This design was run with a modified .lib file in place of the original IHP SG13G2 PDK's. Gate delays, capacitances and power were changed (see the excerpt below), so these are not the results of the original IHP SG13G2. The PDK's .lef, .gds and wire RC files are unchanged.

`src/rtl/pattern_timer.sv`:
```
// Loadable down-counter with a terminal-count flag.
// o_done is high whenever the count sits at zero; a load takes priority over counting.
module pattern_timer #(
  parameter int W = 8
) (
  input  logic         i_clk,
  input  logic         i_rst,
  input  logic         i_load,
  input  logic [W-1:0] i_load_val,
  output logic         o_done
);

  logic [W-1:0] r_count;

  always_ff @(posedge i_clk) begin
    if (i_rst) begin
      r_count <= '0;
    end else if (i_load) begin
      r_count <= i_load_val;
    end else if (r_count != '0) begin
      r_count <= r_count - W'(1);
    end
  end

  assign o_done = (r_count == '0);

endmodule

```
`config.mk`:
```
export PLATFORM = ihp-sg13g2
export DESIGN_NAME = pattern_timer
export DESIGN_NICKNAME = d
export VERILOG_FILES = /design/src/rtl/pattern_timer.sv
export SDC_FILE = /design/constraint.sdc
export NUM_CORES = 1
export LEC_CHECK = 0
export BUFFER_PORTS_ARGS = -buffer_cell sg13g2_buf_2
export CORE_AREA = 22 22 85 88
export DETAILED_ROUTE_END_ITERATION = 16
export DIE_AREA = 0 0 107 110
export GPL_TIMING_DRIVEN = 0
export LIB_FILES = /design/modified/sg13g2_stdcell_typ_1p20V_25C.lib
export SYNTH_ARGS = -nofsm -noshare
export SYNTH_HDL_FRONTEND = slang
export SYNTH_SLANG_ARGS = --single-unit
```
`constraint.sdc`:
```
create_clock -name i_clk -period 2.4 [get_ports i_clk]
set_input_delay 0.36 -clock i_clk [delete_from_list [all_inputs] [get_ports i_clk]]
set_output_delay 0.36 -clock i_clk [all_outputs]
set_load 0.03 [all_outputs]
```
`ihp-sg13g2_excerpts/config.mk`:
```
# Excerpt of ihp-sg13g2/config.mk
# A value set with ?= is a default, which the design's own settings replace.
export DONT_USE_CELLS += \
sg13g2_lgcp_1 \
sg13g2_sighold \
sg13g2_slgcp_1 \
sg13g2_dfrbp_2
export IO_PLACER_V ?= Metal2
export IO_PLACER_H ?= Metal3
export CORE_MARGIN ?= 17.5
export PLACE_DENSITY ?= 0.65
export MIN_ROUTING_LAYER    ?= Metal2
export MAX_ROUTING_LAYER    ?= Metal5
```
`ihp-sg13g2_excerpts/tech.lef`:
```
# Excerpt of ihp-sg13g2/lef/sg13g2_tech.lef
LAYER Metal2
  TYPE ROUTING ;
  DIRECTION VERTICAL ;
  PITCH 0.48 ;
  WIDTH 0.20 ;
END Metal2
LAYER Metal3
  TYPE ROUTING ;
  DIRECTION HORIZONTAL ;
  PITCH 0.42 ;
  WIDTH 0.20 ;
END Metal3
LAYER Metal4
  TYPE ROUTING ;
  DIRECTION VERTICAL ;
  PITCH 0.48 ;
  WIDTH 0.20 ;
END Metal4
LAYER Metal5
  TYPE ROUTING ;
  DIRECTION HORIZONTAL ;
  PITCH 0.42 ;
  WIDTH 0.20 ;
END Metal5
# Excerpt of ihp-sg13g2/lef/sg13g2_stdcell.lef
SITE CoreSite
  CLASS CORE ;
  SIZE 0.48 BY 3.78 ;
END CoreSite
```
`ihp-sg13g2_excerpts/setRC.tcl`:
```
# Excerpt of ihp-sg13g2/setRC.tcl
# Resistance in kohm and capacitance in pF, per um of wire. Final timing uses extracted values instead.
set_layer_rc -layer Metal2 -resistance 2.53519E-03 -capacitance 1.69121E-04
set_layer_rc -layer Metal3 -resistance 1.54329E-03 -capacitance 1.82832E-04
set_layer_rc -layer Metal4 -resistance 6.31424E-04 -capacitance 1.66454E-04
set_layer_rc -layer Metal5 -resistance 6.84051E-04 -capacitance 8.57431E-05
set_wire_rc -signal -resistance 2.07259E-03 -capacitance 1.73072E-04
set_wire_rc -clock -resistance 2.48603E-03 -capacitance 1.44812E-04
```
`ihp-sg13g2_excerpts/modified/cells.lib`:
```
/* modified .lib (not the original values) */
/* An excerpt, not the whole library; the values are the modified ones that the flow read. It holds,
   for a selection of cell families, the type with the most instances after synthesis of run 1. Some
   cells of the worst setup path after synthesis of run 1 are included. Some of that path's arcs
   have their delay table, with only the index points near the path's slews and loads. Further
   tables are examples, with their first few index points only. Everything else is left out. */
/* /design/modified/sg13g2_stdcell_typ_1p20V_25C.lib (modified) */
library (sg13g2_stdcell_typ_1p20V_25C) {
  delay_model : table_lookup;
  capacitive_load_unit (1,pf);
  leakage_power_unit : "1pW";
  time_unit : "1ns";
  voltage_unit : "1V";
  nom_voltage : 1.2;
  power_lut_template (POWER_7x7ds1) {
    variable_1 : input_transition_time;
    variable_2 : total_output_net_capacitance;
  }
  lu_table_template (TIMING_DELAY_7x7ds1) {
    variable_1 : input_net_transition;
    variable_2 : total_output_net_capacitance;
  }
  power_lut_template (passive_POWER_7x1ds1) {
    variable_1 : input_transition_time;
  }
  cell (sg13g2_a22oi_1) {
    area : 10.8486;
    cell_leakage_power : 94.4282;
    pin (Y) {
      direction : "output";
      function : "!((A1*A2)+(B1*B2))";
      max_capacitance : 0.3;
      timing () {
        related_pin : "A1";
        timing_sense : negative_unate;
        timing_type : combinational;
        cell_rise (TIMING_DELAY_7x7ds1) {
          index_1 ("0.0186, 0.0966");
          index_2 ("0.001, 0.0234");
          values ( \
            "0.0340674, 0.116897", \
            "0.0516776, 0.137879" \
          );
        }
      }
    }
    pin (A1) {
      direction : "input";
      capacitance : 0.00328983;
      rise_capacitance : 0.0032654;
      fall_capacitance : 0.00331425;
    }
    pin (A2) {
      direction : "input";
      capacitance : 0.00328143;
      rise_capacitance : 0.00333588;
      fall_capacitance : 0.00322699;
    }
    pin (B1) {
      direction : "input";
      capacitance : 0.00322014;
      rise_capacitance : 0.00336555;
      fall_capacitance : 0.00307474;
    }
    pin (B2) {
      direction : "input";
      capacitance : 0.00319631;
      rise_capacitance : 0.00326352;
      fall_capacitance : 0.00312912;
    }
  }
  cell (sg13g2_buf_1) {
    area : 7.2576;
    cell_leakage_power : 81.6346;
    pin (X) {
      direction : "output";
      function : "A";
      max_capacitance : 0.3;
      timing () {
        related_pin : "A";
        timing_sense : positive_unate;
        timing_type : combinational;
        cell_rise (TIMING_DELAY_7x7ds1) {
          index_1 ("0.0186, 0.0966, 0.174");
          index_2 ("0.001, 0.0234");
          values ( \
            "0.0332996, 0.0772611", \
            "0.0555928, 0.0999828", \
            "0.069538, 0.114422" \
          );
        }
      }
    }
    pin (A) {
      direction : "input";
      capacitance : 0.0026029;
      rise_capacitance : 0.00263664;
      fall_capacitance : 0.00256916;
    }
  }
  cell (sg13g2_dfrbpq_1) {
    area : 48.9888;
    cell_leakage_power : 214.417;
    pin (Q) {
      direction : "output";
      function : "IQ";
      max_capacitance : 0.3;
      timing () {
        related_pin : "CLK";
        timing_sense : non_unate;
        timing_type : rising_edge;
        cell_fall (TIMING_DELAY_7x7ds1) {
          index_1 ("0.0186, 0.0966, 0.174");
          index_2 ("0.001, 0.0234");
          values ( \
            "0.182056, 0.246759", \
            "0.226435, 0.291287", \
            "0.256269, 0.321086" \
          );
        }
      }
    }
    pin (CLK) {
      direction : "input";
      capacitance : 0.00290816;
      rise_capacitance : 0.00311782;
      fall_capacitance : 0.00266357;
      internal_power () {
        rise_power (passive_POWER_7x1ds1) {
          index_1 ("0.0186, 0.0966");
          values ( \
            "0.0163493, 0.0157775" \
          );
        }
      }
    }
    pin (D) {
      direction : "input";
      capacitance : 0.0014906;
      rise_capacitance : 0.00148001;
      fall_capacitance : 0.00150121;
    }
    pin (RESET_B) {
      direction : "input";
      capacitance : 0.00534099;
      rise_capacitance : 0.00535142;
      fall_capacitance : 0.0053323;
    }
    ff (IQ,IQN) {
      clear : "RESET_B'";
      clocked_on : "CLK";
      next_state : "D";
    }
  }
  cell (sg13g2_inv_1) {
    area : 5.4432;
    cell_leakage_power : 33.3917;
    pin (Y) {
      direction : "output";
      function : "!(A)";
      max_capacitance : 0.3;
      timing () {
        related_pin : "A";
        timing_sense : negative_unate;
        timing_type : combinational;
        cell_rise (TIMING_DELAY_7x7ds1) {
          index_1 ("0.174, 0.3294, 0.6408");
          index_2 ("0.001, 0.0234, 0.039, 0.0648");
          values ( \
            "0.0326431, 0.10628, 0.139416, 0.188729", \
            "0.040557, 0.140637, 0.182433, 0.239779", \
            "0.0498435, 0.190535, 0.246886, 0.321851" \
          );
        }
      }
    }
    pin (A) {
      direction : "input";
      capacitance : 0.00275275;
      rise_capacitance : 0.00280243;
      fall_capacitance : 0.00270308;
    }
  }
  cell (sg13g2_nand3_1) {
    area : 9.072;
    pin (Y) {
      direction : "output";
      function : "!(A*B*C)";
      max_capacitance : 0.3;
      timing () {
        related_pin : "A";
        timing_sense : negative_unate;
        timing_type : combinational;
        cell_fall (TIMING_DELAY_7x7ds1) {
          index_1 ("0.0186, 0.0966, 0.174");
          index_2 ("0.001, 0.0234");
          values ( \
            "0.0500797, 0.205477", \
            "0.0791395, 0.247472", \
            "0.0976218, 0.287655" \
          );
        }
      }
    }
    pin (A) {
      direction : "input";
      capacitance : 0.00316775;
      rise_capacitance : 0.00320731;
      fall_capacitance : 0.00312818;
    }
    pin (B) {
      direction : "input";
      capacitance : 0.00331044;
      rise_capacitance : 0.0034264;
      fall_capacitance : 0.00319448;
    }
    pin (C) {
      direction : "input";
      capacitance : 0.00327709;
      rise_capacitance : 0.00341028;
      fall_capacitance : 0.0031439;
    }
  }
  cell (sg13g2_nand3b_1) {
    area : 12.7008;
    cell_leakage_power : 87.4406;
    pin (Y) {
      direction : "output";
      function : "!(!A_N*B*C)";
      max_capacitance : 0.3;
    }
    pin (A_N) {
      direction : "input";
      capacitance : 0.00244482;
      rise_capacitance : 0.00247777;
      fall_capacitance : 0.00241185;
    }
    pin (B) {
      direction : "input";
      capacitance : 0.0032704;
      rise_capacitance : 0.00338667;
      fall_capacitance : 0.00315412;
    }
    pin (C) {
      direction : "input";
      capacitance : 0.00328882;
      rise_capacitance : 0.00342227;
      fall_capacitance : 0.00315538;
    }
  }
  cell (sg13g2_nor2_1) {
    area : 7.2576;
    cell_leakage_power : 37.3156;
    pin (Y) {
      direction : "output";
      function : "!(A+B)";
      max_capacitance : 0.3;
      internal_power () {
        related_pin : "B";
        rise_power (POWER_7x7ds1) {
          index_1 ("0.0186, 0.0966, 0.174");
          index_2 ("0.001, 0.0234, 0.039");
          values ( \
            "0.00345672, 0.00410326, 0.00410714", \
            "0.00332763, 0.00371129, 0.00376626", \
            "0.00356609, 0.00367706, 0.00370653" \
          );
        }
      }
    }
    pin (A) {
      direction : "input";
      capacitance : 0.00276702;
      rise_capacitance : 0.00274108;
      fall_capacitance : 0.00279295;
    }
    pin (B) {
      direction : "input";
      capacitance : 0.00265634;
      rise_capacitance : 0.00272342;
      fall_capacitance : 0.00258926;
    }
  }
  cell (sg13g2_nor4_2) {
    area : 21.7728;
    pin (Y) {
      direction : "output";
      function : "!(A+B+C+D)";
      max_capacitance : 0.6;
      timing () {
        related_pin : "A";
        timing_sense : negative_unate;
        timing_type : combinational;
        cell_rise (TIMING_DELAY_7x7ds1) {
          index_1 ("0.0186, 0.0966, 0.174");
          index_2 ("0.001, 0.0468");
          values ( \
            "0.0989716, 0.343641", \
            "0.121627, 0.366787", \
            "0.136449, 0.384172" \
          );
        }
      }
    }
    pin (A) {
      direction : "input";
      capacitance : 0.00524058;
      rise_capacitance : 0.00518004;
      fall_capacitance : 0.00530111;
    }
    pin (B) {
      direction : "input";
      capacitance : 0.00520262;
      rise_capacitance : 0.00518683;
      fall_capacitance : 0.00521839;
    }
    pin (C) {
      direction : "input";
      capacitance : 0.00516157;
      rise_capacitance : 0.00518714;
      fall_capacitance : 0.00513601;
    }
    pin (D) {
      direction : "input";
      capacitance : 0.00503591;
      rise_capacitance : 0.005204;
      fall_capacitance : 0.00486783;
    }
  }
  cell (sg13g2_o21ai_1) {
    area : 9.072;
    cell_leakage_power : 69.652;
    pin (Y) {
      direction : "output";
      function : "!((A1+A2)*B1)";
      max_capacitance : 0.3;
      timing () {
        related_pin : "A1";
        timing_sense : negative_unate;
        timing_type : combinational;
        cell_rise (TIMING_DELAY_7x7ds1) {
          index_1 ("0.0186, 0.0966, 0.174");
          index_2 ("0.001, 0.0234");
          values ( \
            "0.0795414, 0.266116", \
            "0.113464, 0.304678", \
            "0.135522, 0.33768" \
          );
        }
      }
    }
    pin (A1) {
      direction : "input";
      capacitance : 0.00401214;
      rise_capacitance : 0.00412237;
      fall_capacitance : 0.00390191;
    }
    pin (A2) {
      direction : "input";
      capacitance : 0.00397531;
      rise_capacitance : 0.00419777;
      fall_capacitance : 0.00375286;
    }
    pin (B1) {
      direction : "input";
      capacitance : 0.00381946;
      rise_capacitance : 0.00392655;
      fall_capacitance : 0.00371237;
    }
  }
  cell (sg13g2_tiehi) {
    area : 7.2576;
    cell_leakage_power : 38.3236;
    pin (L_HI) {
      direction : "output";
      function : "1";
    }
  }
  cell (sg13g2_xor2_1) {
    area : 14.5152;
    cell_leakage_power : 147.854;
    pin (X) {
      direction : "output";
      function : "(A^B)";
      max_capacitance : 0.3;
      timing () {
        related_pin : "A";
        timing_sense : non_unate;
        timing_type : combinational;
        cell_rise (TIMING_DELAY_7x7ds1) {
          index_1 ("0.0186, 0.0966");
          index_2 ("0.001, 0.0234, 0.039");
          values ( \
            "0.0634243, 0.20592, 0.303516", \
            "0.0943268, 0.241668, 0.339581" \
          );
        }
      }
      internal_power () {
        related_pin : "B";
        rise_power (POWER_7x7ds1) {
          index_1 ("0.0186, 0.0966");
          index_2 ("0.001, 0.0234, 0.039");
          values ( \
            "0.00972223, 0.00914937, 0.0088532", \
            "0.00876879, 0.00869283, 0.00850148" \
          );
        }
      }
    }
    pin (A) {
      direction : "input";
      capacitance : 0.00505584;
      rise_capacitance : 0.00511601;
      fall_capacitance : 0.00499565;
    }
    pin (B) {
      direction : "input";
      capacitance : 0.00451934;
      rise_capacitance : 0.00459076;
      fall_capacitance : 0.00444792;
    }
  }
}
```
Results with the modified .lib:
======== After elaboration in Yosys (flattened, before gate mapping) ========
Cells that the tools add are included.
operators by class
  $add $sub $neg .......................... 1
  multiplexer cells ....................... 2
  reduce and logical (&&, ||, !) cells .... 3
operators by type and width
  operator               number
  $mux W8                2
  $logic_not A8 Y1       1
  $reduce_bool A8 Y1     1
  $sub A8 B1 Y8 const B  1
  $reduce_bool A2 Y1     1
storage, ports and cells
  flip-flop bits (word level) ............. 8
  input bits .............................. 11
  output and inout bits ................... 1
  word-level logic and storage cells ...... 7

======== Logic depth before layout (Yosys ltp) ========
Gate-level depths: netlist of run 1.
  depth in word-level cells ............... 3
  depth in mapped cells ................... 4
  depth with buffers taken out ............ 4

======== Least setup slack after synthesis of run 1 ========
OpenSTA, ideal clock, no wires.
  kind .................................... register to output
  start ................................... register r_count[3]
  end ..................................... output o_done
  arrival ................................. 777 ps
  data required time ...................... 2040 ps
  setup slack ............................. 1263 ps
  stages on the path, launching flop included .. 4
  path buffers ............................ 0
  cells stage by stage .................... dfrbpq_1 -> nor4_2 -> nand3_1 -> inv_1
on the way
  longest elaborated chain between the ends .. 1
ends and longest elaborated chain
  what                    line  RTL
  start, declared         13    logic [W-1:0] r_count;
  start signal, assigned  19    r_count <= i_load_val;
  start signal, assigned  21    r_count <= r_count - W'(1);
  $logic_not A8 Y1        25    assign o_done = (r_count == '0);
  end, declared           10    output logic o_done
Every way passes these cells.

======== Worst setup path in the final report of run 1 ========
  start ................................... register r_count[4]
  end ..................................... output o_done
The elaborated chain is that of the path after synthesis.

======== Cells and area after synthesis of run 1, for the excerpt's cell types ========
cells by type
  cell type                     number  area of all instances (µm²)
  nor2_1                        9       65.3
  dfrbpq_1                      8       391.9
  xor2_1                        3       43.5
  nand3b_1                      3       38.1
  a22oi_1                       3       32.5
  nand3_1                       3       27.2
  o21ai_1                       3       27.2
  inv_1                         3       16.3
  nor4_2                        1       21.8
  buf_1                         1       7.3
  tiehi                         1       7.3
  types not in the excerpt (9)  13      136.1
  total                         51      814.6

======== Worst setup path after synthesis of run 1, arc by arc ========
OpenSTA, ideal clock, no wires.
start of the path
  kind .................................... register to output
  launch clock arrival .................... 0.0000 ns
arc by arc
  cell type  pins      edge in and out  input slew (ns)  fanout  output load (pF)  arc delay (ns)
  dfrbpq_1   CLK to Q  rise to fall     0.0000           3       0.0130            0.2062
  nor4_2     A to Y    fall to rise     0.0578           4       0.0132            0.1759
  nand3_1    A to Y    rise to fall     0.1550           6       0.0212            0.2595
  inv_1      A to Y    fall to rise     0.2353           1       0.0300            0.1353
end of the path
  arrival ................................. 0.7769 ns
  data required time ...................... 2.0400 ns
  setup slack ............................. 1.2631 ns

Results with the modified .lib:
==> impl_metrics.env, run 1 <==
export IMPL_status="finished clean"
export IMPL_clk_pin_slew_ns=0.03
export IMPL_dr_pass1_iters=3
export IMPL_start_kind="flip-flop"
export IMPL_cts_tree="built"
export IMPL_crit_slowest_cell="nand3_1"
export IMPL_yosysWarnings=1
export IMPL_grt_usage=0.02013
export IMPL_synth_simple_area_share=0.2784
export IMPL_rsz0062_at_grt="no"
export IMPL_die_area_mm2=0.01177
export IMPL_grt_busiest_layer="Metal2"
export IMPL_final_util=0.2492
export IMPL_cap_viol_max_count=0
export IMPL_grt_use_metal3=0.03121
export IMPL_final_common_cell="buf_2"
export IMPL_portBuffers=11
export IMPL_post_cts_resized=0
export IMPL_dpl_hpwl_um=1205
export IMPL_syn2layout_area_growth_pct=23.61
export IMPL_ys_types=20
export IMPL_final_period_utilization=0.5620
export IMPL_ctsHtreeMaxLevel=1
export IMPL_tightest_slew_ns=0.3023
export IMPL_wl_metal3_um=646
export IMPL_crit_path_cell_trace="nor4_2 > nand3_1 > inv_1 > buf_2"
export IMPL_setup_worst_path_class="reg2out"
export IMPL_path_max_fanout=6
export IMPL_setup_viol=0
export IMPL_grt_pass1_wl_um=2397
export IMPL_p_sw_frac=0.1566
export IMPL_yosysTopAreaCellShare=0.4811
export IMPL_synth_avg_cell_area_um2=15.97
export IMPL_endpoint_kind="output port"
export IMPL_p_sw_w=0.00006645
export IMPL_period_needed_ns=1.349
export IMPL_internal_power_w=0.0003576
export IMPL_io_pins=12
export IMPL_vias_per_cell=5.135
export IMPL_routed_wl_um=1489
export IMPL_drc=0
export IMPL_use_metal4=0
export IMPL_fin_worst_skew_ns=0.002126
export IMPL_clock_latency_ns=0.10
export IMPL_regMostFlops="r_count"
export IMPL_synth_comb_area_leader="simple AND/OR/NAND/NOR gates"
export IMPL_timing_hold_ws_ns=0.3653
export IMPL_combPwrFrac=0.148
export IMPL_peakVddDrop_uv=1254
export IMPL_clock_sinks=8
export IMPL_fmax_ghz=0.7414
export IMPL_ys_ff_latch=8
export IMPL_p_per_area_mw_per_mm2=421.2
export IMPL_antenna_left=0
export IMPL_drv_fanout=0
export IMPL_tap_cells=0
export IMPL_leakage_nw=124.0
export IMPL_finalPower_w=0.0004242
export IMPL_clockBufferDepth=2
export IMPL_drive_gt1_frac=0.2162
export IMPL_insertedDiodeCount=0
export IMPL_synthXorXnorAreaFrac=0.08910
export IMPL_worstPathArrival_ns=0.99
export IMPL_largest_register_ffs=8
export IMPL_layout_common_cells="buf_2 (14), nor2_1 (9), dfrbpq_1 (8), tiehi (8)"
export IMPL_gp_congestion=0.4832
export IMPL_synthMuxAreaShare=0
export IMPL_rrSetupSlack_ns=1.30
export IMPL_hold_buffers=0
export IMPL_grt_max_degree=9
export IMPL_grtUsagemetal2=0.05147
export IMPL_num_fill_cells=297
export IMPL_drt_metal2_wl_um=813
export IMPL_dieHeight_um=110
export IMPL_drt_wirelength_per_cell_um=20.12
export IMPL_finalMaxSlewViolations=0
export IMPL_pwr_share_clk=0.148
export IMPL_clock_root_buffer="buf_2"
export IMPL_synthesis_instances=51
export IMPL_relSlewSlack=0.8794
export IMPL_initial_utilization=0.2016
export IMPL_pwr_share_seq=0.704
export IMPL_cp_slowest_stage_delay_ns=0.33
export IMPL_numCtsBuffers=3
export IMPL_finalSetupTns_ns=0
export IMPL_synthesis_area_um2=814.7
export IMPL_drt_iter0_drc=41
export IMPL_hold_viol=0
export IMPL_wl_metal4_um=29
export IMPL_final_nets=87
export IMPL_ys_seq_area_frac=0.4811
export IMPL_hold_path_class="reg2reg"
export IMPL_reg_largest_list="r_count: 8 flops"
export IMPL_yosysTopAreaCell="dfrbpq_1"
export IMPL_synth_area_top_cells="dfrbpq_1 (48%), nor2_1 (8.0%), xor2_1 (5.3%), nand3b_1 (4.7%), a22oi_1 (4.0%)"
export IMPL_grt_remaining_overflow=0
export IMPL_postCtsSetupRepairBufs=0
export IMPL_grt_pass1_vias=419
export IMPL_antenna_found_initial=0
export IMPL_synth_compound_area_frac=0.1135
export IMPL_rows=17
export IMPL_vias=380
export IMPL_chipWidth_um=107
export IMPL_required_ns=2.04
export IMPL_core_area_mm2=0.004041
-- layout make-up --
cell class | instances | area [um2] | area share
buffer | 1 | 7.258 | 0.007207
clock buffer | 3 | 27.22 | 0.02703
inverter | 3 | 16.33 | 0.01622
multi-input combinational | 38 | 391.9 | 0.3892
sequential | 8 | 391.9 | 0.3892
tie | 8 | 58.06 | 0.05766
timing repair buffer | 13 | 114.3 | 0.1135
-- metrics by stage --
step                cells  area, um2  setup WS (ns)
global placement       69      965.3          1.152
CTS                    74       1007          1.026
finish                 74       1007          1.051
global route           74       1007         0.9245
detailed placement     71      979.8          1.152
floorplan              58      865.5          1.263
-- synthesized netlist by cell type --
cell type and number:
nor2_1 9, dfrbpq_1 8, a22oi_1 3, inv_1 3
nand3_1 3, nand3b_1 3, o21ai_1 3, xor2_1 3
a21oi_1 2, nand2_1 2, nor2b_1 2, xnor2_1 2
a221oi_1 1, buf_1 1, nand2_2 1, nand4_1 1
nor3_1 1, nor4_1 1, nor4_2 1, tiehi 1
-- final timing paths --
| path | start | to | cells after the start |
|---|---|---|---|
| min | r_count[7]$_SDFFE_PP0P_ | r_count[6]$_SDFFE_PP0P_ | 2 |
| min reg2reg | r_count[7]$_SDFFE_PP0P_ | r_count[6]$_SDFFE_PP0P_ | 2 |
| max reg2reg | r_count[4]$_SDFFE_PP0P_ | r_count[4]$_SDFFE_PP0P_ | 4 |
| max | r_count[4]$_SDFFE_PP0P_ | o_done | 4 |
-- power by group through the flow --
stage               registers [W]  logic (W)  clock network, W
floorplan                0.000299  0.0000466                 0
global placement         0.000301  0.0000615                 0
detailed placement       0.000301  0.0000630                 0
CTS                      0.000299  0.0000632         0.0000655
global route             0.000300  0.0000701         0.0000690
finish                   0.000299  0.0000628         0.0000627
-- routing by layer --
metal	share of wire	vias to the layer above
Metal2	0.55	155
Metal4	0.019	0
Metal3	0.43	4
Metal1	-	221
Metal5	0	-
-- worst max-delay path, delay by kind of cell, from the launching register on --
kind                   cells  cell delay, ns
buffers and inverters      2            0.13
and+or+nand+nor            2            0.52
DFF                        1            0.24
-- cells by family after synthesis --
kind of cell	after synthesis
compound gates	9
xor+xnor	5
buf+inv	4
flops	8
other cells	1
simple gates	24
Note: power is estimated with default switching activity, not from simulation.
==> inputs of run 2 (changes only) <==
--- a/config.mk
+++ b/config.mk
@@ -5,6 +5,7 @@
 export SDC_FILE = /design/constraint.sdc
 export NUM_CORES = 1
 export LEC_CHECK = 0
+export ABC_AREA = 1
 export BUFFER_PORTS_ARGS = -buffer_cell sg13g2_buf_2
 export CORE_AREA = 22 22 85 88
 export DETAILED_ROUTE_END_ITERATION = 16
==> constraint.sdc (replaced) <==
create_clock -name i_clk -period 1.2 [get_ports i_clk]
set_input_delay 0.18 -clock i_clk [delete_from_list [all_inputs] [get_ports i_clk]]
set_output_delay 0.18 -clock i_clk [all_outputs]
set_load 0.03 [all_outputs]
Results with the modified .lib:
==> run 2 against run 1 <==
Compared with the run above: combinational power up 120%; highest routed layer unchanged; critical path type unchanged; clock power up 98%; total power is 100% higher; routed wire length up 17%.
==> impl_metrics.env, run 2 <==
export IMPL_endpoint_kind="output port"
export IMPL_yosysTopAreaCell="dfrbpq_1"
export IMPL_leakage_nw=120.3
export IMPL_crit_path_cell_trace="nor3_2 > nand3_1 > buf_2 > nor4_2 > buf_2"
export IMPL_vias_per_cell=4.847
export IMPL_relSlewSlack=0.9331
export IMPL_grt_pass1_wl_um=2808
export IMPL_final_period_utilization=0.9486
export IMPL_yosysMostFrequentCell="inv_1"
export IMPL_ys_top_cells_by_count="inv_1 (17), a21oi_1 (15), nor2_1 (12), nand2_1 (9), dfrbpq_1 (8)"
export IMPL_dpl_hpwl_um=1370
export IMPL_cp_slowest_stage_delay_ns=0.23
export IMPL_cap_viol_max_count=0
export IMPL_fmax_ghz=0.8785
export IMPL_finalSetupTns_ns=0
export IMPL_synth_avg_cell_area_um2=12.28
export IMPL_yosysWarnings=1
export IMPL_vias=475
export IMPL_grt_usage=0.02327
export IMPL_ys_types=14
export IMPL_largest_register_ffs=8
export IMPL_die_area_mm2=0.01177
export IMPL_grt_max_degree=9
export IMPL_period_needed_ns=1.138
export IMPL_antenna_left=0
export IMPL_start_kind="flip-flop"
export IMPL_drt_wirelength_per_cell_um=17.82
export IMPL_numCtsBuffers=3
export IMPL_clockBufferDepth=2
export IMPL_hold_path_class="in2reg"
export IMPL_clock_sinks=8
export IMPL_finalMaxSlewViolations=0
export IMPL_synth_area_top_cells="dfrbpq_1 (43%), a21oi_1 (15%), inv_1 (10%), nor2_1 (9.6%), nand2_1 (7.2%)"
export IMPL_clock_latency_ns=0.10
export IMPL_rows=17
export IMPL_yosysTopAreaCellShare=0.4311
export IMPL_crit_slowest_cell="dfrbpq_1"
export IMPL_crit_top_cell="buf_2"
export IMPL_setup_viol=0
export IMPL_initial_utilization=0.2250
export IMPL_core_area_mm2=0.004041
export IMPL_required_ns=1.02
export IMPL_drive_gt1_frac=0.1735
export IMPL_final_util=0.2748
export IMPL_peakVddDrop_uv=3719
export IMPL_setup_worst_path_class="reg2out"
export IMPL_drt_iter0_drc=35
export IMPL_io_pins=12
export IMPL_synthesis_instances=74
export IMPL_synth_top_flop_cell="dfrbpq_1"
export IMPL_regMostFlops="r_count"
export IMPL_clock_root_buffer="buf_2"
export IMPL_reg_largest_list="r_count: 8 flops"
export IMPL_layout_common_cells="inv_1 (17), a21oi_1 (15), buf_2 (15)"
export IMPL_syn2layout_area_growth_pct=22.16
export IMPL_dieHeight_um=110
export IMPL_drv_fanout=0
export IMPL_dr_pass1_iters=4
export IMPL_chipWidth_um=107
export IMPL_routed_wl_um=1746
export IMPL_ys_seq_area_frac=0.4311
export IMPL_ys_ff_latch=8
export IMPL_drc=0
export IMPL_final_nets=111
export IMPL_grt_pass1_vias=483
export IMPL_antenna_found_initial=0
export IMPL_path_max_fanout=4
export IMPL_synthesis_area_um2=909.0
export IMPL_worstPathArrival_ns=0.96
export IMPL_portBuffers=11
export IMPL_ctsHtreeMaxLevel=1
export IMPL_hold_viol=0
export IMPL_fin_worst_skew_ns=0.0001145
export IMPL_final_common_cell="inv_1"
export IMPL_insertedDiodeCount=0
export IMPL_clk_pin_slew_ns=0.03
export IMPL_tightest_slew_ns=0.1678
export IMPL_p_per_area_mw_per_mm2=763.3
export IMPL_cts_tree="built"
export IMPL_post_cts_resized=0
export IMPL_tap_cells=0
export IMPL_status="finished clean"
export IMPL_grt_remaining_overflow=0
export IMPL_gp_congestion=0.4815
run 2: stage by stage:
stage                      power, W  setup slack, ns  hold WS [ns]  area [um2]  cells
after global placement    0.0007140           0.1233        0.3108        1060     92
after floorplan           0.0006798           0.1313        0.2314       959.8     81
after CTS                 0.0008469          0.04750        0.2007        1101     97
after detailed placement  0.0007181          0.09997        0.3131        1067     93
final                     0.0008475          0.06171        0.2024        1110     98
after global routing      0.0008837       -0.0008099        0.2063        1110     98
run 2: what timing repair did:
item                       4_1_cts  5_1_grt
setup buffers                    1        1
pin swaps                        1        1
hold buffers                     0        0
setup endpoints to repair        1        1
cloned                           0        0
run 2: cell families after synthesis:
logic type	share of synthesized area
AOI/OAI and AO/OA	0.1497
and+or+nand+nor	0.3014
DFF	0.4311
other	0.007984
buffers and inverters	0.1098
run 2: path summary, 6_finish.rpt:
path / startpoint / to / slack, ns / cells past startpoint
hold reg to reg: r_count[7]$_SDFFE_PP0P_ / r_count[7]$_SDFFE_PP0P_ / 0.33 / 2
hold / removal: i_rst / r_count[0]$_SDFFE_PP0P_ / 0.20 / 2
setup / recovery: r_count[0]$_SDFFE_PP0P_ / o_done / 0.06 / 5
setup reg to reg: r_count[0]$_SDFFE_PP0P_ / r_count[6]$_SDFFE_PP0P_ / 0.11 / 8
run 2: final cells by class:
type                    count  area (um2)
inverters                  17       92.53
multi-input cells          47       410.1
fillers                   290        2930
plain buffers               1       7.258
clock buffers               3       27.22
repair buffers             14       123.4
flip-flops and latches      8       391.9
tie cells                   8       58.06
run 2: power by group:
| group | switching [W] | internal, W | total [W] |
|---|---|---|---|
| Combinational | 0.0000705 | 0.0000667 | 0.000137 |
| Clock | 0.0000585 | 0.0000650 | 0.000124 |
| Sequential | 0.0000100 | 0.000577 | 0.000587 |
run 2: worst max-delay path: cells and delay by family (launching register included):
family	cells	cell delay, ns
simple gates	3	0.44
buf+inv	2	0.18
flops	1	0.23
run 2: metal layers:
| layer | vias up | part of all wire | global-route usage | wire length (um) |
|---|---|---|---|---|
| Metal1 | 277 | - | - | - |
| Metal3 | 8 | 0.37 | 0.02834 | 644 |
| Metal2 | 190 | 0.61 | 0.06944 | 1061 |
| Metal5 | - | 0 | 0 | 0 |
| Metal4 | 0 | 0.023 | 0 | 40 |
==> inputs of run 3 (changes only) <==
--- a/config.mk
+++ b/config.mk
@@ -5,7 +5,6 @@
 export SDC_FILE = /design/constraint.sdc
 export NUM_CORES = 1
 export LEC_CHECK = 0
-export ABC_AREA = 1
 export BUFFER_PORTS_ARGS = -buffer_cell sg13g2_buf_2
 export CORE_AREA = 22 22 85 88
 export DETAILED_ROUTE_END_ITERATION = 16
==> constraint.sdc (replaced) <==
create_clock -name i_clk -period 1.21 [get_ports i_clk]
set_input_delay 0.1815 -clock i_clk [delete_from_list [all_inputs] [get_ports i_clk]]
set_output_delay 0.1815 -clock i_clk [all_outputs]
set_load 0.03 [all_outputs]
Results with the modified .lib:
==> run 3 against run 2 <==
Compared with the run above: clock-buffer cell count is the same; cell count shrank 21%; total power grew 0.70%; worst hold slack gained 0.0040 ns; utilization shrank 2.0 points; combinational power is essentially flat; routed wire length shrank 12%; via count shrank 16%; non-clock buffer count grew 2; clock power is essentially flat; final area shrank 7.2%; first-iteration DRC count grew 23%; critical endpoint unchanged; highest routed layer unchanged.
==> impl_metrics.env, run 3 (synthesis results as in run 1) <==
export IMPL_worstHoldPathCells=3
export IMPL_grt_usage=0.02013
export IMPL_grt_max_degree=9
export IMPL_hold_buffers=0
export IMPL_chipWidth_um=107
export IMPL_drive_gt1_frac=0.2208
export IMPL_internal_power_w=0.0007163
export IMPL_numCtsBuffers=3
export IMPL_crit_top_cell="buf_2"
export IMPL_tap_cells=0
export IMPL_finalMaxSlewViolations=0
export IMPL_drv_fanout=0
export IMPL_crit_family="simple AND/OR/NAND/NOR gates"
export IMPL_post_cts_resized=0
export IMPL_wl_metal4_um=46
export IMPL_relSlewSlack=0.9156
export IMPL_cap_viol_max_count=0
export IMPL_dr_pass1_iters=4
export IMPL_insertedDiodeCount=0
export IMPL_start_kind="flip-flop"
export IMPL_drt_metal2_wl_um=830
export IMPL_postCtsSetupRepairBufs=0
export IMPL_wl_metal3_um=665
export IMPL_hold_viol=0
export IMPL_grt_pass1_wl_um=2397
export IMPL_largest_register_ffs=8
export IMPL_rsz0062_at_grt="no"
export IMPL_p_sw_frac=0.1606
export IMPL_tightest_slew_ns=0.2115
export IMPL_dieHeight_um=110
export IMPL_setup_worst_path_class="reg2out"
export IMPL_crit_slowest_cell="dfrbpq_1"
export IMPL_clockBufferDepth=2
export IMPL_finalPower_w=0.0008535
export IMPL_fmax_ghz=0.9695
export IMPL_reg_largest_list="r_count: 8 flops"
export IMPL_reg2reg_depth=6
export IMPL_regMostFlops="r_count"
export IMPL_antenna_left=0
export IMPL_p_per_area_mw_per_mm2=828.1
export IMPL_combPwrFrac=0.158
export IMPL_crit_path_cell_trace="nor2_1 > nand3_1 > buf_2 > inv_1 > buf_2"
export IMPL_pwr_share_seq=0.694
export IMPL_peakVddDrop_uv=2914
export IMPL_worstPathArrival_ns=0.85
export IMPL_fin_worst_skew_ns=0.002778
export IMPL_num_fill_cells=297
export IMPL_vias_per_cell=5.169
export IMPL_clock_latency_ns=0.10
export IMPL_antenna_found_initial=0
export IMPL_final_period_utilization=0.8524
export IMPL_gp_congestion=0.4832
export IMPL_p_sw_w=0.0001370
export IMPL_routed_wl_um=1542
export IMPL_hold_path_class="in2reg"
export IMPL_clk_pin_slew_ns=0.04
export IMPL_cts_tree="built"
export IMPL_drt_wirelength_per_cell_um=20.03
export IMPL_drt_iter0_drc=43
export IMPL_path_buf_inv=3
export IMPL_rows=17
export IMPL_clock_sinks=8
export IMPL_required_ns=1.03
export IMPL_layout_common_cells="buf_2 (15), nor2_1 (9), dfrbpq_1 (8), tiehi (8), buf_1 (5)"
export IMPL_endpoint_kind="output port"
export IMPL_timing_hold_ws_ns=0.2064
export IMPL_grt_pass1_vias=419
export IMPL_status="finished clean"
export IMPL_cp_num_cells=5
export IMPL_period_needed_ns=1.031
export IMPL_die_area_mm2=0.01177
export IMPL_vias=398
export IMPL_pwr_share_clk=0.148
export IMPL_grt_remaining_overflow=0
export IMPL_setup_viol=0
export IMPL_path_max_fanout=5
export IMPL_io_pins=12
export IMPL_dpl_hpwl_um=1205
export IMPL_core_area_mm2=0.004041
export IMPL_clock_root_buffer="buf_2"
export IMPL_portBuffers=11
export IMPL_drc=0
export IMPL_syn2layout_area_growth_pct=26.50
export IMPL_cp_slowest_stage_delay_ns=0.25
export IMPL_initial_utilization=0.2016
export IMPL_leakage_nw=123.3
export IMPL_final_nets=90
export IMPL_ctsHtreeMaxLevel=1
export IMPL_final_common_cell="buf_2"
export IMPL_finalSetupTns_ns=0
run 3: path summary, 6_finish.rpt:
kind                             endpoint  slack (ns)                    start
setup / recovery                   o_done        0.18  r_count[0]$_SDFFE_PP0P_
hold / removal    r_count[6]$_SDFFE_PP0P_        0.21            i_load_val[6]
setup reg to reg  r_count[4]$_SDFFE_PP0P_        0.24  r_count[0]$_SDFFE_PP0P_
hold reg to reg   r_count[6]$_SDFFE_PP0P_        0.36  r_count[7]$_SDFFE_PP0P_
run 3: cell type report:
cell class	count	area (um2)	share of cell area
clock buffers	3	27.22	0.02641
tie cells	8	58.06	0.05634
plain buffers	1	7.258	0.007042
repair buffers	16	137.9	0.1338
multi-input cells	38	391.9	0.3803
inverters	3	16.33	0.01585
flip-flops and latches	8	391.9	0.3803
run 3: tightest hold or removal path, cell delays in order:
cell and delay [ns]:
buf_2 0.04, inv_1 0.02, a221oi_1 0.03
run 3: power by group through the flow:
stage                     combinational [W]  sequential, W  clock [W]
after global placement             0.000122       0.000596          0
after CTS                          0.000125       0.000592   0.000130
after global routing               0.000150       0.000594   0.000137
final                              0.000135       0.000593   0.000126
after detailed placement           0.000125       0.000597          0
after floorplan                   0.0000924       0.000593          0
run 3: through the flow:
step           cells  cell area, um2  utilization  setup slack [ns]
5_1_grt           77            1031       0.2551            0.1109
2_1_floorplan     58           865.5            -            0.2516
3_5_place_dp      71           979.8       0.2425            0.1105
4_1_cts           74            1007       0.2492           0.01437
6_report          77            1031       0.2551            0.1785
3_3_place_gp      69           965.3       0.2389            0.1087
run 3: per-layer routing:
metal,vias to the layer above,GRT usage,part of all wire
Metal5,-,0,0
Metal4,0,0,0.030
Metal3,8,0.03121,0.43
Metal2,163,0.05147,0.54
Metal1,227,-,-
